### src/rtl/max7219_spi_rx.sv
// Receive-side model of a daisy-chained MAX7219 string: deserialises STB/CLK/DIN in the
// i_Clk domain and maintains the per-device register image behind a registered read port.
module max7219_spi_rx #(
  parameter int unsigned NUM_DEVICES = 20,
  parameter int unsigned SYNC_STAGES = 2
) (
  input  logic                           i_Clk,
  input  logic                           i_Rst,
  input  logic                           i_SPI_Stb,
  input  logic                           i_SPI_Clk,
  input  logic                           i_SPI_Din,
  input  logic [$clog2(NUM_DEVICES)-1:0] i_Rd_Dev,
  input  logic [2:0]                     i_Rd_Row,
  output logic [7:0]                     o_Rd_Data,
  output logic [NUM_DEVICES-1:0]         o_Shutdown,
  output logic [NUM_DEVICES-1:0]         o_Test,
  output logic [3:0]                     o_Intensity,
  output logic [2:0]                     o_Scan_Limit,
  output logic [7:0]                     o_Decode,
  output logic                           o_Frame_Valid,
  output logic                           o_Frame_Error,
  output logic [15:0]                    o_Frame_Count
);

  localparam int unsigned FrameBits = NUM_DEVICES * 16;
  // The top bit of the most distant word is never decoded, so it is not stored.
  localparam int unsigned ShiftW    = FrameBits - 1;
  localparam int unsigned CntW      = $clog2(FrameBits + 2);
  localparam int unsigned DevW      = $clog2(NUM_DEVICES);
  localparam logic [CntW-1:0] CntFull = CntW'(FrameBits);
  localparam logic [CntW-1:0] CntSat  = CntW'(FrameBits + 1);
  localparam logic [DevW:0]   NumDevL = (DevW + 1)'(NUM_DEVICES);

  typedef enum logic [1:0] {StIdle, StShift, StCommit} state_e;

  logic [SYNC_STAGES-1:0] stb_sync_q, clk_sync_q, din_sync_q;
  logic                   stb_dly_q, clk_dly_q;
  logic                   stb_s, clk_s, din_s;
  logic                   stb_fall, stb_rise, clk_rise;

  assign stb_s    = stb_sync_q[SYNC_STAGES-1];
  assign clk_s    = clk_sync_q[SYNC_STAGES-1];
  assign din_s    = din_sync_q[SYNC_STAGES-1];
  assign stb_fall = stb_dly_q & ~stb_s;
  assign stb_rise = ~stb_dly_q & stb_s;
  assign clk_rise = ~clk_dly_q & clk_s;

  always_ff @(posedge i_Clk or posedge i_Rst) begin
    if (i_Rst) begin
      stb_sync_q <= '1;
      clk_sync_q <= '0;
      din_sync_q <= '0;
      stb_dly_q  <= 1'b1;
      clk_dly_q  <= 1'b0;
    end else begin
      stb_sync_q <= {stb_sync_q[SYNC_STAGES-2:0], i_SPI_Stb};
      clk_sync_q <= {clk_sync_q[SYNC_STAGES-2:0], i_SPI_Clk};
      din_sync_q <= {din_sync_q[SYNC_STAGES-2:0], i_SPI_Din};
      stb_dly_q  <= stb_s;
      clk_dly_q  <= clk_s;
    end
  end

  state_e            state_q, state_d;
  logic [CntW-1:0]   cnt_q, cnt_d;
  logic [ShiftW-1:0] shift_q, shift_d;
  logic              commit_ok, commit_bad;

  always_comb begin
    state_d    = state_q;
    cnt_d      = cnt_q;
    shift_d    = shift_q;
    commit_ok  = 1'b0;
    commit_bad = 1'b0;
    unique case (state_q)
      StIdle: begin
        if (stb_fall) begin
          state_d = StShift;
          cnt_d   = '0;
          if (clk_rise) begin
            shift_d = {shift_q[ShiftW-2:0], din_s};
            cnt_d   = CntW'(1);
          end
        end
      end
      StShift: begin
        if (clk_rise) begin
          shift_d = {shift_q[ShiftW-2:0], din_s};
          if (cnt_q != CntSat) cnt_d = cnt_q + CntW'(1);
        end
        if (stb_rise) state_d = StCommit;
      end
      StCommit: begin
        state_d = StIdle;
        if (cnt_q == CntFull) commit_ok = 1'b1;
        else                  commit_bad = 1'b1;
      end
      default: state_d = StIdle;
    endcase
  end

  always_ff @(posedge i_Clk or posedge i_Rst) begin
    if (i_Rst) begin
      state_q <= StIdle;
      cnt_q   <= '0;
      shift_q <= '0;
    end else begin
      state_q <= state_d;
      cnt_q   <= cnt_d;
      shift_q <= shift_d;
    end
  end

  logic [NUM_DEVICES-1:0][7:0][7:0] rows_q, rows_d;
  logic [NUM_DEVICES-1:0]           shutdown_q, shutdown_d;
  logic [NUM_DEVICES-1:0]           test_q, test_d;
  logic [NUM_DEVICES-1:0][3:0]      intensity_q, intensity_d;
  logic [NUM_DEVICES-1:0][2:0]      scan_q, scan_d;
  logic [NUM_DEVICES-1:0][7:0]      decode_q, decode_d;

  always_comb begin
    logic [3:0] addr;
    logic [7:0] data;
    rows_d      = rows_q;
    shutdown_d  = shutdown_q;
    test_d      = test_q;
    intensity_d = intensity_q;
    scan_d      = scan_q;
    decode_d    = decode_q;
    addr        = '0;
    data        = '0;
    if (commit_ok) begin
      for (int unsigned k = 0; k < NUM_DEVICES; k++) begin
        addr = shift_q[16*k+8 +: 4];
        data = shift_q[16*k +: 8];
        case (addr)
          4'h1, 4'h2, 4'h3, 4'h4,
          4'h5, 4'h6, 4'h7, 4'h8: rows_d[k][3'(addr - 4'd1)] = data;
          4'h9:    decode_d[k]    = data;
          4'hA:    intensity_d[k] = data[3:0];
          4'hB:    scan_d[k]      = data[2:0];
          4'hC:    shutdown_d[k]  = ~data[0];
          4'hF:    test_d[k]      = data[0];
          default: ;
        endcase
      end
    end
  end

  always_ff @(posedge i_Clk or posedge i_Rst) begin
    if (i_Rst) begin
      rows_q        <= '0;
      shutdown_q    <= '1;
      test_q        <= '0;
      intensity_q   <= '0;
      scan_q        <= '0;
      decode_q      <= '0;
      o_Frame_Valid <= 1'b0;
      o_Frame_Error <= 1'b0;
      o_Frame_Count <= '0;
    end else begin
      rows_q        <= rows_d;
      shutdown_q    <= shutdown_d;
      test_q        <= test_d;
      intensity_q   <= intensity_d;
      scan_q        <= scan_d;
      decode_q      <= decode_d;
      o_Frame_Valid <= commit_ok;
      o_Frame_Error <= commit_bad;
      if (commit_ok) o_Frame_Count <= o_Frame_Count + 16'd1;
    end
  end

  assign o_Shutdown = shutdown_q;
  assign o_Test     = test_q;

  logic dev_ok;
  assign dev_ok = {1'b0, i_Rd_Dev} < NumDevL;

  // Sampling the pre-update image gives commit-cycle reads their old value.
  always_ff @(posedge i_Clk or posedge i_Rst) begin
    if (i_Rst) begin
      o_Rd_Data    <= '0;
      o_Intensity  <= '0;
      o_Scan_Limit <= '0;
      o_Decode     <= '0;
    end else if (dev_ok) begin
      o_Rd_Data    <= rows_q[i_Rd_Dev][i_Rd_Row];
      o_Intensity  <= intensity_q[i_Rd_Dev];
      o_Scan_Limit <= scan_q[i_Rd_Dev];
      o_Decode     <= decode_q[i_Rd_Dev];
    end else begin
      o_Rd_Data    <= '0;
      o_Intensity  <= '0;
      o_Scan_Limit <= '0;
      o_Decode     <= '0;
    end
  end

endmodule

### config.mk
export PLATFORM = ihp-sg13g2
export DESIGN_NAME = max7219_spi_rx
export DESIGN_NICKNAME = d
export VERILOG_FILES = /design/src/rtl/max7219_spi_rx.sv
export SDC_FILE = /design/constraint.sdc
export NUM_CORES = 2
export LEC_CHECK = 0
export ABC_AREA = 1
export BUFFER_PORTS_ARGS = -buffer_cell sg13g2_buf_2
export CAP_MARGIN = 20
export CORE_ASPECT_RATIO = 1.25
export CORE_MARGIN = 18
export CORE_UTILIZATION = 50
export DETAILED_ROUTE_END_ITERATION = 12
export PLACE_DENSITY = 0.76
export RECOVER_POWER = 100
export SLEW_MARGIN = 10
export SYNTH_ARGS = -nofsm -noshare
export SYNTH_HDL_FRONTEND = slang
export SYNTH_SLANG_ARGS = --single-unit
### constraint.sdc
create_clock -name i_Clk -period 49.8 [get_ports i_Clk]
set_input_delay 9.96 -clock i_Clk [delete_from_list [all_inputs] [get_ports i_Clk]]
set_output_delay 9.96 -clock i_Clk [all_outputs]
set_load 0.01 [all_outputs]
# Word-level counts from Yosys, hierarchy flattened
# Index checks and enable logic that the tools add are counted.
# W data, S select, Z words.
classes:
  add_sub_neg: 22
  order_cmp: 43
  n_eq_ne: 268
  muxes: 89
  bitwise: 26
  n_reduce_logical: 165
ops:
  columns: ["cell", "count"]
  rows:
  - ["$bwmux W64", 20]
  - ["$mux W319", 2]
  - ["$pmux W319 S2", 1]
  - ["$demux W8 S3", 20]
  - ["$eq A4 B4 Y1 const B", 120]
  - ["$bmux W64 S5", 1]
  - ["$eq A4 B3 Y1 const B", 80]
  - ["$reduce_and A2 Y1", 122]
  - ["$mux W8", 24]
  - ["$eq A4 B2 Y1 const B", 40]
  - ["$reduce_or A8 Y1", 20]
  - ["$lt A3 B4 Y1 const B", 21]
  - ["$eq A4 B1 Y1 const B", 20]
  - ["$mux W64", 1]
  - ["$ge A3 B1 Y1 const B", 20]
  - ["$sub A3 B1 Y3 const B", 20]
  - ["$bmux W8 S5", 1]
  - ["$mux W9", 3]
  - ["$bmux W8 S3", 1]
  - ["$not A1 Y1", 23]
  - ["$bmux W4 S5", 1]
  - ["$logic_and A1 B1 Y1", 20]
  - ["$pmux W9 S2", 1]
  - ["$add A16 B1 Y16 const B", 1]
  - ["18 further kinds", 30]
word_totals:
  register_bits: 1999
  inputBits: 13
  output_inout_bits: 81
  word_cells: 888

# Depth between registers and ports, before layout
depth:
  ltp_word: 6
  mapped_depth: 15

# Worst setup path before layout
# Ideal clock, no wire load.
synth_path:
  path_kind: "input to register"
  start: "input port i_Rd_Dev[0]"
  end: "register o_Decode[4]"
  setup_ps: 117
  arrival_time_ps: 10975
  path_slack_ps: 38708
  cell_stages: 12
  path_cell_list: "buf_2 > buf_4 > buf_4 > buf_4 > buf_8 > buf_4 > buf_4 > nand3_1 > nand3_1 > nand3_1 > o21ai_1 > a21o_1"
synth_between:
  elab_chain_cells: 3
synth_rtl:
  columns: ["element", "line_no", "rtl"]
  rows:
  - ["from (decl)", "12", "input logic [$clog2(NUM_DEVICES)-1:0] i_Rd_Dev,"]
  - ["$bmux W8 S5", "191", "o_Decode <= decode_q[i_Rd_Dev];"]
  - ["$mux W8 (implied by the code)", "191", null]
  - ["$mux W8 (*)", "187", "end else if (dev_ok) begin"]
  - ["to (signal assigned)", "191", null]
  - ["to (decl)", "19", "output logic [7:0] o_Decode,"]
# Every way passes the cells marked *; elsewhere a longest branch is shown, timed or not. The select of a mux whose other input is x is not followed.
# A chain may end at the register's enable or synchronous reset.

# Worst setup path in the final report
layout_path:
  start: "input port i_Rd_Dev[0]"
  end: "register o_Rd_Data[1]"
layout_between:
  elab_chain_cells: 5
layout_rtl:
  columns: ["element", "line_no", "rtl"]
  rows:
  - ["$bmux W64 S5", "188", "o_Rd_Data <= rows_q[i_Rd_Dev][i_Rd_Row];"]
  - ["$mux W64 (implied by the code)", "188", null]
  - ["$bmux W8 S3", "188", null]
  - ["$mux W8 (implied by the code)", "188", null]
  - ["$mux W8 (*)", "187", null]
  - ["to (signal assigned)", "188", null]
  - ["to (decl)", "14", "output logic [7:0] o_Rd_Data,"]
# Marks and branches as above.

==> run metrics <==
Slew @ Worst Pin ~0.75 ns; vias per cell approximately 7.3; dpl hpwl 346000 um; wire length per cell 37.2 um; Crit Path Category in -> reg; Hold-fix buffers, CTS 0; Worst Hold Launch stb_sync_q[0]; Final setup viols 0; setup_tns 0 ns; FF+latch count, synth 1996; Sw Ratio 20.6%; synthesized area roughly 0.18 mm2; slowest cell on the critical path inv_1; proportion of netlist area held by the largest area contributor a little under three fifths; Yosys warnings 1; Crit. End Element flip-flop; Starting Density 50.2%; die height 699 um; mean cell area of the mapped netlist 15.8 um2; relative slew slack roughly 70%; most common cell after layout, fill and taps aside nand2_1; leak pwr 11200 nW; site row count ~180; share of layout cells above drive strength 1 3.04%; DRC viols 0; grt total ovfl 0; # IOs 94; power share of the clock group 35.4%; TritonCTS clock tree built; fin nets 11900; sequential share of power 54.8%; crit share post-route 25.4%; status complete, but fails checks; syn nets 11100; Total GRT Usage 13.9%; CP Max Fanout 8; crit path launch i_Rd_Dev[0]; placed cell areas 0.175 mm2; RePlAce Congestion around 0.6; most frequent cells in the layout nand2_1, o21ai_1, dfrbpq_1; Main synth FF type dfrbpq_1; max-fanout violation count 1; Reg clk slew, reported paths 0.02 ns; final hold vios 0; final instance area 0.190 mm2; top post-synthesis cells by area dfrbpq_1, o21ai_1, nand2_1, nand2b_1, nand3_1; CTS Buffer Depth 4; crit-path cells buf_1 > inv_1 > buf_1 > buf_1 > buf_1 > buf_1 > buf_1 > buf_1 > buf_1 > buf_1 > buf_1 > nand2_1 > nand3_1 > nand2_1 > nand2_1 > nand2_1 > nor2_1 > nand2_1 > nand2_1 > nand3_1 > nand3_1 > nand2_1; number of global-route vias before repair between 80000 and 90000; CTS resizes 0; area grow syn2layout 8.10%; Switch Pwr 873 uW; failing checks fanout limit; grt Metal4 use 2.28%; crit-path max cell delay 0.22 ns; global-route wire length before repair about 640000 um; Pwr per Cell Area 22.2 mW/mm2; skew final ~0.025 ns; antenna-violating nets left 0; post-CTS setup buffer count 0; Setup WS post-layout 37.16 ns; clk root buf buf_16; fmax 79.1 MHz; RSZ-0062 raised after global routing no; antenna violations before repair 4; register area share after synthesis 55.6%; Worst-Skew Late Latency 0.46 ns; gr busiest metal Metal2; cells after synthesis 11100; CTS Buf Count ~330; Pre-antenna DRT Iters 5; worst hold margin 0.191 ns; largest net degree at the start of global routing 17; core area 0.351 mm2; most used cell, CP buf_1; Slew Limit Fails 0; synth unique cells 33; internal power 3.35 mW; crit path time final 12.64 ns; CTS H-tree depth 6; Tapcells 0; clk sinks 1996; MaxCap Viol Count 0; die area 0.396 mm2; worst min path class reg -> reg; global-route track usage on Metal2 33.5%; arrival time of the worst setup path 12.96 ns; peak supply drop about 840 uV; most area-hungry cell type in the Yosys netlist dfrbpq_1; Metal3 GRT Util 21.0%; PortBufs 93; reg-to-reg startpoint cnt_q[5]; Worst setup SP type primary input; Vias approximately 87000; initial drt markers 8598; Routed WL 444000 um; combinational power share under 10%; chip width around 570 um; Place WS 36.93 ns; worst path required time 50.12 ns
==> area by class of cell <==
cell class | count | area, um2
clock inverters | 1 | 10.9
fillers | 18600 | 160000
clock buffers | 337 | 15300
diodes | 3 | 16.3
repair buffers | 1544 | 11200
inverters | 656 | 3580
multi-input cells | 7404 | 62300
flip-flops and latches | 1996 | 97800
==> synthesized netlist by cell type (2+ instances only) <==
master and count:
a21o_1 26, a21oi_1 577, a22oi_1 4, and2_1 2, and3_1 2, buf_1 435, buf_16 19, buf_2 303
buf_4 260, buf_8 58, dfrbpq_1 1996, inv_1 650, inv_2 4, inv_4 2, mux2_1 3, nand2_1 2607
nand2_2 10, nand2b_1 715, nand2b_2 8, nand3_1 677, nand3b_1 50, nand4_1 60, nor2_1 357, nor2_2 7
nor2b_1 37, nor3_1 21, nor3_2 43, o21ai_1 2181, xnor2_1 10, xor2_1 4
==> registers in the layout, indices dropped and copies added, names as in the netlist, 2 cells and up <==
signal / flops
decode_q: 160
o_Rd_Data: 8
scan_q: 60
clk_sync_q: 2
intensity_q: 80
o_Frame_Count: 16
o_Scan_Limit: 3
o_Decode: 8
o_Shutdown: 20
din_sync_q: 2
cnt_q: 9
o_Intensity: 4
shift_q: 316
stb_sync_q: 2
o_Test: 20
state_q: 2
rows_q: 1280
==> per-layer routing <==
layer	wire (um)	share of wire, %
Metal2	203000	46
Metal3	188000	42
Metal4	51400	12
Metal5	1750	0.39
==> through the flow <==
stage               power [mW]  util, %  cells
global route              4.31     54.3  11900
CTS                       4.21     54.4  11900
finish                    4.23     54.3  11900
global placement          2.73     50.0  11600
floorplan                 2.79        -  11100
detailed placement        2.74     50.0  11600
==> power groups by stage <==
| stage | Clock, mW | Combinational (mW) | Sequential [mW] |
|---|---|---|---|
| 6_report | 1.50 | 0.416 | 2.32 |
| 3_3_place_gp | 0 | 0.397 | 2.33 |
| 5_1_grt | 1.54 | 0.447 | 2.32 |
| 3_5_place_dp | 0 | 0.403 | 2.34 |
| 4_1_cts | 1.48 | 0.407 | 2.32 |
| 2_1_floorplan | 0 | 0.226 | 2.56 |
==> cells by family (layout without fill, tap and decap cells) <==
kind of cell,after synthesis,count (layout),synth area share [%]
AND/OR/NAND/NOR,4598,4598,21.0
AO/OA/AOI/OAI,2789,2789,14.4
flip-flops,1996,1996,55.6
buffers and inverters,1731,2538,8.81
XOR/XNOR,14,14,0.115
multiplexers,3,3,0.0309
other,0,3,0
==> critical path: cells and delay by family <==
kind | cells | cell delay (ns)
buf+inv | 11 | 2.07
simple gates | 11 | 0.93
==> path summary, 6_finish.rpt <==
path	end	slack, ns	cells after the start
min in group asynchronous	o_Frame_Count[3]	9.99	3
setup / recovery	o_Rd_Data[1]	37.16	22
hold / removal	stb_sync_q[1]	0.19	0
setup reg to reg	rows_q[1234]	46.60	14
hold reg to reg	stb_sync_q[1]	0.19	0
max in group asynchronous	shift_q[260]	37.58	13
Power figures use the tool's default switching activity.
